--- src/rtl/spi_pkg.sv ---
// Shared definitions for the SPI master: FSM states, SPI modes, parameter limits.
// Latency: n/a (types, constants and a width helper only).
// Backpressure: n/a.
package spi_pkg;

   // Transfer sequencer states
   typedef enum logic [1:0] {
      IDLE  = 2'd0,
      SETUP = 2'd1,
      XFER  = 2'd2,
      HOLD  = 2'd3
   } state_t;

   // SPI mode encoded as {CKP, CPH}
   typedef enum logic [1:0] {
      MODE0 = 2'b00,
      MODE1 = 2'b01,
      MODE2 = 2'b10,
      MODE3 = 2'b11
   } spi_mode_t;

   // Legal parameter ranges
   localparam int DATA_W_MIN = 2;
   localparam int DATA_W_MAX = 32;
   localparam int DIV_MIN    = 2;

   // Width of a select field for n targets (never narrower than one bit)
   function automatic int sel_width(input int n);
      return (n > 1) ? $clog2(n) : 1;
   endfunction

endpackage

--- src/rtl/spi_clkgen.sv ---
// SCK timebase: counts DIV system clocks per half-period, flags leading/trailing SCK edges.
// Latency: tick is combinational on the last count of each DIV-cycle block.
// Backpressure: none; counting restarts from zero whenever en is low.
module spi_clkgen
   import spi_pkg::*;
#(
   parameter int DIV = 4
) (
   input  logic clk,
   input  logic rst,
   input  logic en,        // count while a transfer is active
   input  logic edge_en,   // ticks are real SCK edges (XFER phase)
   output logic tick,
   output logic lead,
   output logic trail
);

   localparam int CW = $clog2(DIV);
   localparam logic [CW-1:0] LAST = CW'(DIV - 1);

   logic [CW-1:0] cnt;
   logic          phase;   // 0: next SCK edge is leading, 1: trailing

   assign tick  = en && (cnt == LAST);
   assign lead  = tick && edge_en && !phase;
   assign trail = tick && edge_en &&  phase;

   // Half-period counter and edge-phase tracker
   always_ff @(posedge clk or posedge rst) begin
      if (rst) begin
         cnt   <= '0;
         phase <= 1'b0;
      end else if (!en) begin
         cnt   <= '0;
         phase <= 1'b0;
      end else begin
         cnt <= tick ? '0 : cnt + 1'b1;
         if (tick && edge_en)
            phase <= ~phase;
      end
   end

endmodule

--- src/rtl/spi_master_param.sv ---
// Parameterised SPI master, modes 0-3; optional LSB-first ordering under macro SPI_LSB_FIRST_EN.
// Latency: DONE pulses DIV*(2*DATA_W+2) clocks after the edge that accepts START.
// Backpressure: START is taken only in IDLE (including the DONE cycle); requests while BUSY are dropped.
module spi_master_param
   import spi_pkg::*;
#(
   parameter  int DATA_W = 16,
   parameter  int DIV    = 4,
   parameter  int NUM_CS = 2,
   localparam int SEL_W  = sel_width(NUM_CS)
) (
   input  logic              CLK,
   input  logic              RESET,
   input  logic              CKP,
   input  logic              CPH,
   input  logic              START,
   input  logic [SEL_W-1:0]  CS_SEL,
   input  logic [DATA_W-1:0] TX_DATA,
`ifdef SPI_LSB_FIRST_EN
   input  logic              LSB_FIRST,
`endif
   input  logic              MISO,
   output logic              MOSI,
   output logic              SCK,
   output logic [NUM_CS-1:0] CS,
   output logic [DATA_W-1:0] RX_DATA,
   output logic              BUSY,
   output logic              DONE
);

   // An illegal DIV below the minimum is raised to the minimum
   localparam int DIV_E = (DIV < DIV_MIN) ? DIV_MIN : DIV;
   localparam int EW    = $clog2(2 * DATA_W);
   localparam logic [EW-1:0] LAST_EDGE = EW'(2 * DATA_W - 1);

   state_t            state, state_nxt;
   spi_mode_t         mode_q;
   logic              cph;
   logic              sck_q;
   logic [DATA_W-1:0] tx_sr, rx_sr;
   logic [DATA_W-1:0] tx_ord, rx_ord;
   logic [EW-1:0]     edge_cnt;
   logic [NUM_CS-1:0] cs_dec;
   logic              tick, lead, trail;
   logic              accept, last_edge, hold_done, shift_ev, sample_ev;

   spi_clkgen #(.DIV(DIV_E)) u_clkgen (
      .clk     (CLK),
      .rst     (RESET),
      .en      (state != IDLE),
      .edge_en (state == XFER),
      .tick    (tick),
      .lead    (lead),
      .trail   (trail)
   );

   assign cph       = (mode_q == MODE1) || (mode_q == MODE3);
   assign accept    = (state == IDLE) && START;
   assign last_edge = (state == XFER) && tick && (edge_cnt == LAST_EDGE);
   assign hold_done = (state == HOLD) && tick;
   // CPH=0 samples on leading edges and shifts on trailing; CPH=1 is the reverse
   assign shift_ev  = cph ? lead  : trail;
   assign sample_ev = cph ? trail : lead;
   // Idle SCK follows the live polarity input; during a transfer it uses the latched one
   assign SCK       = (state == IDLE) ? (CKP & ~RESET) : sck_q;

`ifdef SPI_LSB_FIRST_EN
   logic lsb_q;

   // Bit-reverse outgoing and assembled words when LSB-first is selected
   always_comb begin
      tx_ord = TX_DATA;
      rx_ord = rx_sr;
      if (LSB_FIRST)
         for (int i = 0; i < DATA_W; i++) tx_ord[i] = TX_DATA[DATA_W-1-i];
      if (lsb_q)
         for (int i = 0; i < DATA_W; i++) rx_ord[i] = rx_sr[DATA_W-1-i];
   end
`else
   assign tx_ord = TX_DATA;
   assign rx_ord = rx_sr;
`endif

   // Chip-select pattern for the requested target; out-of-range selects none
   always_comb begin
      cs_dec = '1;
      for (int i = 0; i < NUM_CS; i++)
         if (int'(CS_SEL) == i) cs_dec[i] = 1'b0;
   end

   // FSM state register
   always_ff @(posedge CLK or posedge RESET) begin
      if (RESET) state <= IDLE;
      else       state <= state_nxt;
   end

   // FSM next-state: SETUP and HOLD last one tick, XFER lasts 2*DATA_W ticks
   always_comb begin
      state_nxt = state;
      case (state)
         IDLE:    if (START)     state_nxt = SETUP;
         SETUP:   if (tick)      state_nxt = XFER;
         XFER:    if (last_edge) state_nxt = HOLD;
         HOLD:    if (tick)      state_nxt = IDLE;
         default:                state_nxt = IDLE;
      endcase
   end

   // Datapath: latch request, generate SCK, shift MOSI, assemble MISO, report completion
   always_ff @(posedge CLK or posedge RESET) begin
      if (RESET) begin
         mode_q   <= MODE0;
         sck_q    <= 1'b0;
         tx_sr    <= '0;
         rx_sr    <= '0;
         edge_cnt <= '0;
         MOSI     <= 1'b0;
         CS       <= '1;
         RX_DATA  <= '0;
         BUSY     <= 1'b0;
         DONE     <= 1'b0;
`ifdef SPI_LSB_FIRST_EN
         lsb_q    <= 1'b0;
`endif
      end else begin
         DONE <= hold_done;
         if (accept) begin
            mode_q   <= spi_mode_t'({CKP, CPH});
            sck_q    <= CKP;
            CS       <= cs_dec;
            BUSY     <= 1'b1;
            rx_sr    <= '0;
            edge_cnt <= '0;
`ifdef SPI_LSB_FIRST_EN
            lsb_q    <= LSB_FIRST;
`endif
            // CPH=0 needs the first bit on the wire before the first SCK edge
            if (!CPH) begin
               MOSI  <= tx_ord[DATA_W-1];
               tx_sr <= {tx_ord[DATA_W-2:0], 1'b0};
            end else begin
               tx_sr <= tx_ord;
            end
         end
         if ((state == XFER) && tick) begin
            sck_q    <= ~sck_q;
            edge_cnt <= edge_cnt + 1'b1;
         end
         if (shift_ev) begin
            MOSI  <= tx_sr[DATA_W-1];
            tx_sr <= {tx_sr[DATA_W-2:0], 1'b0};
         end
         if (sample_ev)
            rx_sr <= {rx_sr[DATA_W-2:0], MISO};
         if (hold_done) begin
            RX_DATA <= rx_ord;
            BUSY    <= 1'b0;
            CS      <= '1;
         end
      end
   end

endmodule

--- config.mk ---
export PLATFORM = ihp-sg13g2
export DESIGN_NAME = spi_master_param
export DESIGN_NICKNAME = d
export VERILOG_FILES = /design/src/rtl/spi_pkg.sv /design/src/rtl/spi_clkgen.sv /design/src/rtl/spi_master_param.sv
export SDC_FILE = /design/constraint.sdc
export NUM_CORES = 1
export LEC_CHECK = 0
export CAP_MARGIN = 20
export CELL_PAD_IN_SITES_DETAIL_PLACEMENT = 1
export CELL_PAD_IN_SITES_GLOBAL_PLACEMENT = 2
export CORE_MARGIN = 20
export CORE_UTILIZATION = 35
export DETAILED_ROUTE_END_ITERATION = 10
export DONT_BUFFER_PORTS = 1
export GPL_TIMING_DRIVEN = 1
export PLACE_DENSITY = 0.78
export SYNTH_ARGS = -nofsm -noshare
export SYNTH_HDL_FRONTEND = slang
export SYNTH_SLANG_ARGS = --single-unit
--- constraint.sdc ---
create_clock -name CLK -period 4.6 [get_ports CLK]
set_input_delay 0.92 -clock CLK [delete_from_list [all_inputs] [get_ports CLK]]
set_output_delay 0.92 -clock CLK [all_outputs]
set_load 0.03 [all_outputs]
After elaboration in Yosys (flattened, before gate mapping)
Index checks and enable logic that the tools add are counted.
{ "classes": {"eq_ne": 13, "bitwise": 4, "n_mux": 30, "n_reduce_logical": 17, "add_sub_neg": 2} }
{ "op_table": {"columns": ["cell", "n"], "rows": [
  ["$mux 16", 5],
  ["$mux 2", 8],
  ["$mux 1", 14],
  ["$mux 5", 2],
  ["$ne 2x2->1 const B", 5],
  ["$reduce_bool 2->1", 5],
  ["$eq 2x2->1 const B", 4],
  ["$pmux 2 s4", 1],
  ["$logic_and 1x1->1", 7],
  ["$add 5x1->5 const B", 1],
  ["$eq 5x5->1 const B", 1],
  ["$eq 2x1->1 const B", 2],
  ["$reduce_and 4->1", 1],
  ["$not 1->1", 3],
  ["$add 2x1->2 const B", 1],
  ["$logic_not 2->1", 1],
  ["$ne 2x1->1 const B", 1],
  ["$reduce_and 2->1", 1],
  ["$and 1x1->1", 1],
  ["$logic_not 1->1", 1],
  ["$logic_or 1x1->1", 1]
]} }
{ "totals": {"out_inout_bits": 22, "input_bits": 23, "register_bits": 66} }

Logic depth before layout (Yosys ltp)
Gate-level depths: netlist (run 1).
{ "logic_depth": {"word_depth": 7, "mapped_depth": 6} }

By module
A second synthesis (run 1) with hierarchy kept.
{ "hier_totals": {"cells_unflattened": 243, "area_unflattened_um2": 5539.3} }
{ "by_module_without_submodules": {"columns": ["mod", "cells_per_inst", "seq_area_each_um2", "instances", "area_each_um2"], "rows": [
  ["spi_master_param", 227, 3037.3, 1, 5265.3],
  ["spi_clkgen", 16, 147.0, 1, 274.0]
]} }

Least setup slack after synthesis (run 1)
OpenSTA, ideal clock, no wires.
{ "synth_path": {"path_type": "input port to output port", "from": "in RESET", "to": "out SCK", "t_required_ps": 3680, "arrival_ps": 2305, "path_buffers": 0, "setup_slack_ps": 1375, "cell_stages": 3, "cell_sequence": "inv_1 > nand3_1 > o21ai_1"} }
{ "synth_between": {"elab_chain_len": 3} }
{ "synth_lines": {"columns": ["item", "line_no", "rtl"], "rows": [
  ["start: declaration", "spi_master_param.sv:13", "input logic RESET,"],
  ["$not 1->1", "spi_master_param.sv:65", "assign SCK = (state == IDLE) ? (CKP & ~RESET) : sck_q;"],
  ["$and 1x1->1", "spi_master_param.sv:65", null],
  ["$mux 1", "spi_master_param.sv:65", null],
  ["end: declaration", "spi_master_param.sv:24", "output logic SCK,"]
]} }
No other way between the ends.

Worst setup path after layout (run 1)
Same ends and word-level chain as after synthesis.

==> results of run 1 <==
## layer usage
| metal | vias up | track usage [%] | routed length (um) |
|---|---|---|---|
| Metal1 | 999 | - | - |
| Metal2 | 829 | 12.7 | 5360 |
| Metal3 | 10 | 6.97 | 3450 |
| Metal4 | 0 | 0 | 23 |
| Metal5 | - | 0 | 0 |
## cell usage after synthesis
cell type and instances:
nor2_2 2, nand3_1 8, inv_1 7, nand2_1 39, dfrbpq_1 65, and2_1 2
a21o_1 2, a221oi_1 1, nor3_1 1, nand2_2 2, buf_2 9, and3_1 1
buf_1 4, xor2_1 2, a22oi_1 1, mux2_1 67, and3_2 1, nor2_1 5
xnor2_1 3, nand4_1 1, buf_8 1, o21ai_1 21, a21oi_1 5, nand3b_1 2
## cells by family after synthesis
group | count (synthesis) | share of synthesized area (%)
mux | 67 | 22.3
flops | 65 | 58.4
simple gates | 64 | 9.61
compound gates | 30 | 5.25
buf+inv | 21 | 3.16
xor+xnor | 5 | 1.33
## flip-flops by register name (all words and copies together), names as in the netlist, 2 cells and up
signal and cells:
CS 2, rx_ord 16, tx_sr 16, u_clkgen.cnt 2
state 2, RX_DATA 16, edge_cnt 5
## cell type report
type / count / share of cell area [%]
timing repair buffer: 23 / 2.80
multi-input combinational: 166 / 35.2
clock buffer: 17 / 6.57
sequential: 65 / 53.4
inverter: 7 / 0.639
clock inverter: 15 / 1.37
## power groups by stage
| stage | Sequential, mW | Clock [mW] | Combinational [mW] |
|---|---|---|---|
| 5_1_grt | 1.32 | 0.474 | 0.377 |
| 4_1_cts | 1.31 | 0.445 | 0.341 |
| 3_3_place_gp | 1.31 | 0 | 0.324 |
| 6_report | 1.30 | 0.434 | 0.335 |
| 2_1_floorplan | 1.27 | 0 | 0.293 |
| 3_5_place_dp | 1.31 | 0 | 0.340 |
## through the flow
stage	util [%]	hold WS, ns	area (um^2)
final	39.6	0.296	5960
after global routing	39.6	0.312	5960
after CTS	39.6	0.299	5960
after detailed placement	36.5	0.295	5490
after global placement	36.5	0.281	5490
after floorplan	-	0.265	5460
## critical path: stages
cell     delay (ns)
inv_1          0.11
nand3_1        0.11
o21ai_1        0.18
## how the worst max path moves through the flow
stage	depth (start not counted)	to
after floorplan	3	SCK
after detailed placement	3	SCK
final	3	SCK
after global routing	3	SCK
after CTS	3	SCK
after global placement	3	SCK
==> flow_summary.yaml, run 1 <==
placed_design:
  gp_congestion: 0.455
  numPortBuffers: 0
  dp_slack_ns: 2.32
  dp_cells: 261
  hpwlAfterDp_um: 6780
power:
  p_leak_nw: 576
  p_int_mw: 1.58
  vdd_drop_max_mv: 3.98
  power.total_mw: 2.07
  switching_power_mw: 0.484
  p_sw_share_pct: 23.4
  seq_power_share_pct: 62.8
  powerDensity_nw_per_um2: 347
  clockPowerShare_pct: 21.0
  combPwrFrac_pct: 16.2
critical_path:
  cp-end-kind: "output pin"
  r2r_cells: 5
  arrival_ns: 1.33
  required_ns: 3.68
  r2r-start: "state[0]$_DFFE_PP0P_"
  critPathKind: "input port to output pin"
  cp-start-kind: "input port"
  rrSetupSlack_ns: 3.25
  startpoint: "RESET"
  cp_max_fo: 6
  reg2reg_to: "tx_sr[12]$_DFFE_PP0P_"
yosys:
  ys_warn_count: 1
  synth_top_area_share_pct: 58.4
  synth_area_leaders: "dfrbpq_1, mux2_1, nand2_1, o21ai_1, buf_2"
  yosys.area.top_type: "dfrbpq_1"
  syn-cell-area_um2: 5460
  ys_seq_elements: 65
  syn_nets: 275
  ys_seq_area_share_pct: 58.4
  synth_cell_types: 24
  synth.avg_cell_area_um2: 21.7
  syn_inst: 252
sta:
  rsz0062_at_grt: "no"
  fin_ws_ns: 2.35
  hold_violations: 0
  setup-violations-final: 0
  drv_fanout: 1
  tightest_slew_ns: 0.392
  finalCriticalPeriod_ns: 2.25
  slew_headroom_pct: 84.3
  fmax_mhz: 445
  post-route-period-util_pct: 48.8
  tns_ns: 0
  finClkSkew_ns: 0.00614
  slew_viol_final: 0
clocking:
  insertion_delay_ns: 0.33
  cts_root_buf: "buf_4"
  htreeDepth: 4
  cts_buffers: 17
  cts_sinks: 65
  cts_tree: "done"
  postCtsSetupBuffers: 0
  cts_hold_buf: 0
  clk_pin_slew_ns: 0.03
  clockBufferDepth: 2
  cts_resized: 0
final_layout:
  area.sequential_um2: 3180
  fin_cells: 293
  final_cell_mix: "mux2_1, dfrbpq_1, nand2_1"
  area_growth_pct: 9.28
  fill_cells: 989
  layout.nets: 303
  diodes: 0
  drive_gt1_share_pct: 7.51
  final_common_cell: "mux2_1"
  multiInputGateArea_um2: 2100
status:
  outcome: "finished, violations left"
  violations: "fanout limit"
floorplanning:
  start_util_pct: 36.3
  ios: 45
  dieArea_um2: 27200
  taps: 0
  rows: 32
  fp.dieW_um: 165
  coreArea_um2: 15000
  chipHeight_um: 165
detailed_routing:
  routed_via_density: 6.27
  routed_wl_um: 8830
  vias: 1838
  drt_iter0_drc: 77
  ant_nets: 0
  route.detailed.drc: 0
  dr.pass1.iters: 4
  wl_per_cell_um: 30.2
worst_hold_path:
  min_to: "sck_q$_DFFE_PP0P_"
  hold_depth: 2
  hold_class: "flip-flop to flip-flop"
  min_from: "sck_q$_DFFE_PP0P_"
flow_run:
  cap_violations: 0
global_route:
  grt_start_max_net_pins: 19
  grt-ovfl-total: 0
  grt_usage_pct: 4.76
  grt_pass1_wl_um: 14200
  grt_pass1_vias: 2089
  antenna_found_initial: 0
Power figures use the tool's default switching activity.
==> inputs of run 2 (changes only) <==
==> constraint.sdc (replaced) <==
create_clock -name CLK -period 2.07 [get_ports CLK]
set_input_delay 0.414 -clock CLK [delete_from_list [all_inputs] [get_ports CLK]]
set_output_delay 0.414 -clock CLK [all_outputs]
set_load 0.03 [all_outputs]
==> flow_summary.yaml, run 2 (synthesized netlist as in run 1, its figures left out) <==
status:
  outcome: "finished, violations left"
  violations: "fanout limit"
sta:
  post-route-period-util_pct: 71.6
  drv_fanout: 1
  tns_ns: 0
  tightest_slew_ns: 0.439
  fin_ws_ns: 0.587
  fmax_mhz: 674
  setup-violations-final: 0
  finClkSkew_ns: 0.00975
  slew_viol_final: 0
  slew_headroom_pct: 82.5
  hold_violations: 0
  finalCriticalPeriod_ns: 1.48
  rsz0062_at_grt: "no"
clocking:
  cts_root_buf: "buf_4"
  cts_hold_buf: 0
  cts_buffers: 17
  clk_pin_slew_ns: 0.03
  postCtsSetupBuffers: 0
  cts_sinks: 65
  cts_resized: 0
  htreeDepth: 4
  cts_tree: "done"
  clockBufferDepth: 2
  insertion_delay_ns: 0.33
detailed_routing:
  vias: 1869
  metal3_length_um: 3500
  route.detailed.drc: 0
  routed_via_density: 6.36
  drt_iter0_drc: 47
  topRoutingLayerUsed: "Metal4"
  wl_metal4_um: 23
  ant_nets: 0
  wl_metal2_um: 5080
  routed_wl_um: 8600
  dr.pass1.iters: 4
  wl_per_cell_um: 29.3
global_route:
  grt_pass1_vias: 2110
  antenna_found_initial: 0
  grt_start_max_net_pins: 19
  grt_usage_pct: 4.58
  grt_pass1_wl_um: 13800
  grt-ovfl-total: 0
floorplanning:
  fp.dieW_um: 165
  rows: 32
  coreArea_um2: 15000
  start_util_pct: 36.3
  ios: 45
  chipHeight_um: 165
  dieArea_um2: 27200
  taps: 0
critical_path:
  crit_buf_inv: 0
  critPathKind: "flip-flop to output pin"
  worst_path_max_delay_cell: "o21ai_1"
  cp-end-kind: "output pin"
  cp-start-kind: "flip-flop"
  cp_max_fo: 8
  arrival_ns: 1.07
  worst_path_largest_cell_delay_ns: 0.38
  crit_chain: "nor2_2 -> o21ai_1"
  crit_family: "compound AO/OA/AOI/OAI gates"
  required_ns: 1.66
placed_design:
  gp_congestion: 0.458
  post_dp_cell_area_um2: 5500
  dp_slack_ns: 0.677
  hpwlAfterDp_um: 6550
  dp_cells: 262
  numPortBuffers: 0
final_layout:
  fin_area_um2: 5970
  final_common_cell: "mux2_1"
  fin_cells: 294
  layout.nets: 304
  final_cell_mix: "mux2_1, dfrbpq_1, nand2_1"
  area_growth_pct: 9.48
  postLayoutCoreUtil_pct: 39.7
  drive_gt1_share_pct: 8.16
  diodes: 0
power:
  p_leak_nw: 574
  powerDensity_nw_per_um2: 769
  vdd_drop_max_mv: 7.26
worst_hold_path:
  hold_class: "input port to flip-flop"
flow_run:
  cap_violations: 0
## run 2: changes by cell type in the layout (fill, tap and decap cells not counted), sizes merged
| cell | before | now |
|---|---|---|
| buf | 40 | 41 |
## run 2: per-stage QoR
step           hold slack (ns)  total power, mW
2_1_floorplan            0.265             3.46
3_3_place_gp             0.281             3.65
3_5_place_dp             0.278             3.68
4_1_cts                  0.170             4.65
5_1_grt                  0.164             4.82
6_report                 0.183             4.59
## run 2: worst paths after layout
path                                      start                     end  slack (ns)  cells after the start
max in group asynchronous                 RESET   tx_sr[11]$_DFFE_PP0P_        1.04                      4
max reg2reg                state[1]$_DFFE_PP0P_   tx_sr[11]$_DFFE_PP0P_        0.73                      6
min                                        MISO   rx_ord[0]$_DFFE_PP0P_        0.18                      2
max                        state[0]$_DFFE_PP0P_                     SCK        0.59                      2
min in group asynchronous                 RESET  rx_ord[11]$_DFFE_PP0P_        0.26                      1
min reg2reg                   sck_q$_DFFE_PP0P_       sck_q$_DFFE_PP0P_        0.28                      2
## run 2: worst register-to-register path, delay by kind of cell, from the launching register on
| family | cells | stage delay (ns) |
|---|---|---|
| simple gates | 2 | 0.38 |
| flops | 1 | 0.22 |
| buf+inv | 2 | 0.35 |
| mux | 2 | 0.27 |
## run 2: routing by layer
metal,track usage (%),vias to the layer above
Metal1,-,997
Metal2,12.4,866
Metal3,6.55,6
Metal4,0,0
Metal5,0,-
## run 2: cell type report
| cell class | instances | area (um^2) |
|---|---|---|
| Timing Repair Buffer | 24 | 176 |
| Clock inverter | 15 | 81.6 |
| Fill cell | 995 | 9060 |
| Multi-Input combinational cell | 166 | 2100 |
| Sequential cell | 65 | 3180 |
| Clock buffer | 17 | 392 |
| Inverter | 7 | 39.9 |
## run 2: power breakdown
| part | internal (mW) | switching (mW) |
|---|---|---|
| combinational | 0.434 | 0.317 |
| sequential | 2.48 | 0.390 |
| clock | 0.603 | 0.362 |
| total | 3.52 | 1.07 |
==> inputs of run 3 (changes only) <==
==> constraint.sdc (replaced) <==
create_clock -name CLK -period 1.4 [get_ports CLK]
set_input_delay 0.28 -clock CLK [delete_from_list [all_inputs] [get_ports CLK]]
set_output_delay 0.28 -clock CLK [all_outputs]
set_load 0.03 [all_outputs]
==> flow_summary.yaml, run 3 (synthesized netlist as in run 1, its figures left out) <==
critical_path:
  arrival_ns: 1.01
  required_ns: 1.12
  cp-start-kind: "flip-flop"
  critPathKind: "flip-flop to output pin"
  r2r-start: "state[1]$_DFFE_PP0P_"
  reg2reg_to: "tx_sr[10]$_DFFE_PP0P_"
  cp_max_fo: 6
  rrSetupSlack_ns: 0.22
  cp-end-kind: "output pin"
  r2r_cells: 5
sta:
  post-route-period-util_pct: 92.4
  hold_violations: 0
  slew_viol_final: 0
  finClkSkew_ns: 0.00896
  setup-violations-final: 0
  hold_ws_ns: 0.0473
  fmax_mhz: 773
  drv_fanout: 1
  tns_ns: 0
  tightest_slew_ns: 0.228
  finalCriticalPeriod_ns: 1.29
  slew_headroom_pct: 90.9
  rsz0062_at_grt: "no"
power:
  vdd_drop_max_mv: 15.5
  powerDensity_nw_per_um2: 1130
  p_leak_nw: 570
floorplanning:
  coreArea_um2: 15000
  start_util_pct: 36.3
  rows: 32
  chipHeight_um: 165
  dieArea_um2: 27200
  taps: 0
  ios: 45
  fp.dieW_um: 165
final_layout:
  drive_gt1_share_pct: 9.60
  diodes: 0
  final_common_cell: "mux2_1"
  final_cell_mix: "mux2_1, dfrbpq_1, nand2_1"
  layout.nets: 312
  fin_cells: 302
  postLayoutCoreUtil_pct: 40.3
  area_growth_pct: 11.1
detailed_routing:
  ant_nets: 0
  dr.pass1.iters: 4
  vias: 1892
  routed_wl_um: 9010
  wl_per_cell_um: 29.8
  drt_iter0_drc: 81
  route.detailed.drc: 0
  routed_via_density: 6.26
clocking:
  cts_sinks: 65
  cts_root_buf: "buf_4"
  cts_buffers: 17
  htreeDepth: 4
  insertion_delay_ns: 0.34
  clk_pin_slew_ns: 0.03
  cts_tree: "done"
  cts_hold_buf: 0
  clockBufferDepth: 2
placed_design:
  hpwlAfterDp_um: 6710
  dp_cells: 268
  gp_congestion: 0.455
  numPortBuffers: 0
status:
  violations: "fanout limit"
  outcome: "finished, violations left"
global_route:
  antenna_found_initial: 0
  grt_pass1_vias: 2105
  grt_start_max_net_pins: 19
  grt_usage_pct: 4.77
  grt-ovfl-total: 0
  grt_pass1_wl_um: 13900
worst_hold_path:
  hold_depth: 2
  hold_class: "input port to flip-flop"
  min_to: "rx_ord[0]$_DFFE_PP0P_"
  min_from: "MISO"
flow_run:
  cap_violations: 0
[run 3: changes by cell type in the layout (fill, tap and decap cells not counted), sizes merged]
cell and change:
buf +8
[run 3: worst max-delay path, stage by stage, from the launching register on]
cell and delay [ns]:
dfrbpq_1 0.24, nor2_2 0.09, buf_1 0.08, o21ai_1 0.15, buf_8 0.12
[run 3: metal layers]
metal / up-vias / GRT usage [%] / routed length (um)
Metal1: 1018 / - / -
Metal5: - / 0 / 0
Metal2: 872 / 12.9 / 5420
Metal3: 2 / 6.85 / 3580
Metal4: 0 / 0 / 14
[run 3: metrics by stage]
step | cell area (um^2) | total power, mW | setup slack (ns)
2_1_floorplan | 5460 | 5.12 | 0.00297
3_3_place_gp | 5570 | 5.42 | 0.274
3_5_place_dp | 5570 | 5.47 | 0.241
4_1_cts | 6040 | 6.93 | 0.00644
5_1_grt | 6060 | 7.20 | 0.0210
6_report | 6060 | 6.86 | 0.107
[run 3: what timing repair did]
item	CTS	global route
setup buffers	0	3
gates resized for setup	0	1
setup endpoints to repair	1	1
pin swaps	0	2
[run 3: layout make-up]
cell class                      count  area, um^2
Fill cell                         990        8980
Sequential cell                    65        3190
Clock buffer                       17         392
Clock inverter                     15        81.6
Inverter                            7        39.9
Multi-Input combinational cell    166        2100
Timing Repair Buffer               32         261
[run 3: worst max-delay path by stage]
stage                          from                     to  slack, ns  depth (start not counted)
2_1_floorplan                 RESET                    SCK      0.003                          3
3_3_place_gp   state[1]$_DFFE_PP0P_  rx_ord[7]$_DFFE_PP0P_       0.27                          6
3_5_place_dp   state[1]$_DFFE_PP0P_  tx_sr[14]$_DFFE_PP0P_       0.24                          5
4_1_cts        state[0]$_DFFE_PP0P_                    SCK      0.006                          4
5_1_grt        state[1]$_DFFE_PP0P_                    SCK       0.02                          4
6_report       state[1]$_DFFE_PP0P_                    SCK       0.11                          4
[run 3: power by group]
| group | switching (mW) | internal [mW] |
|---|---|---|
| clock network | 0.544 | 0.893 |
| registers | 0.583 | 3.68 |
| logic | 0.476 | 0.685 |
| total | 1.60 | 5.25 |
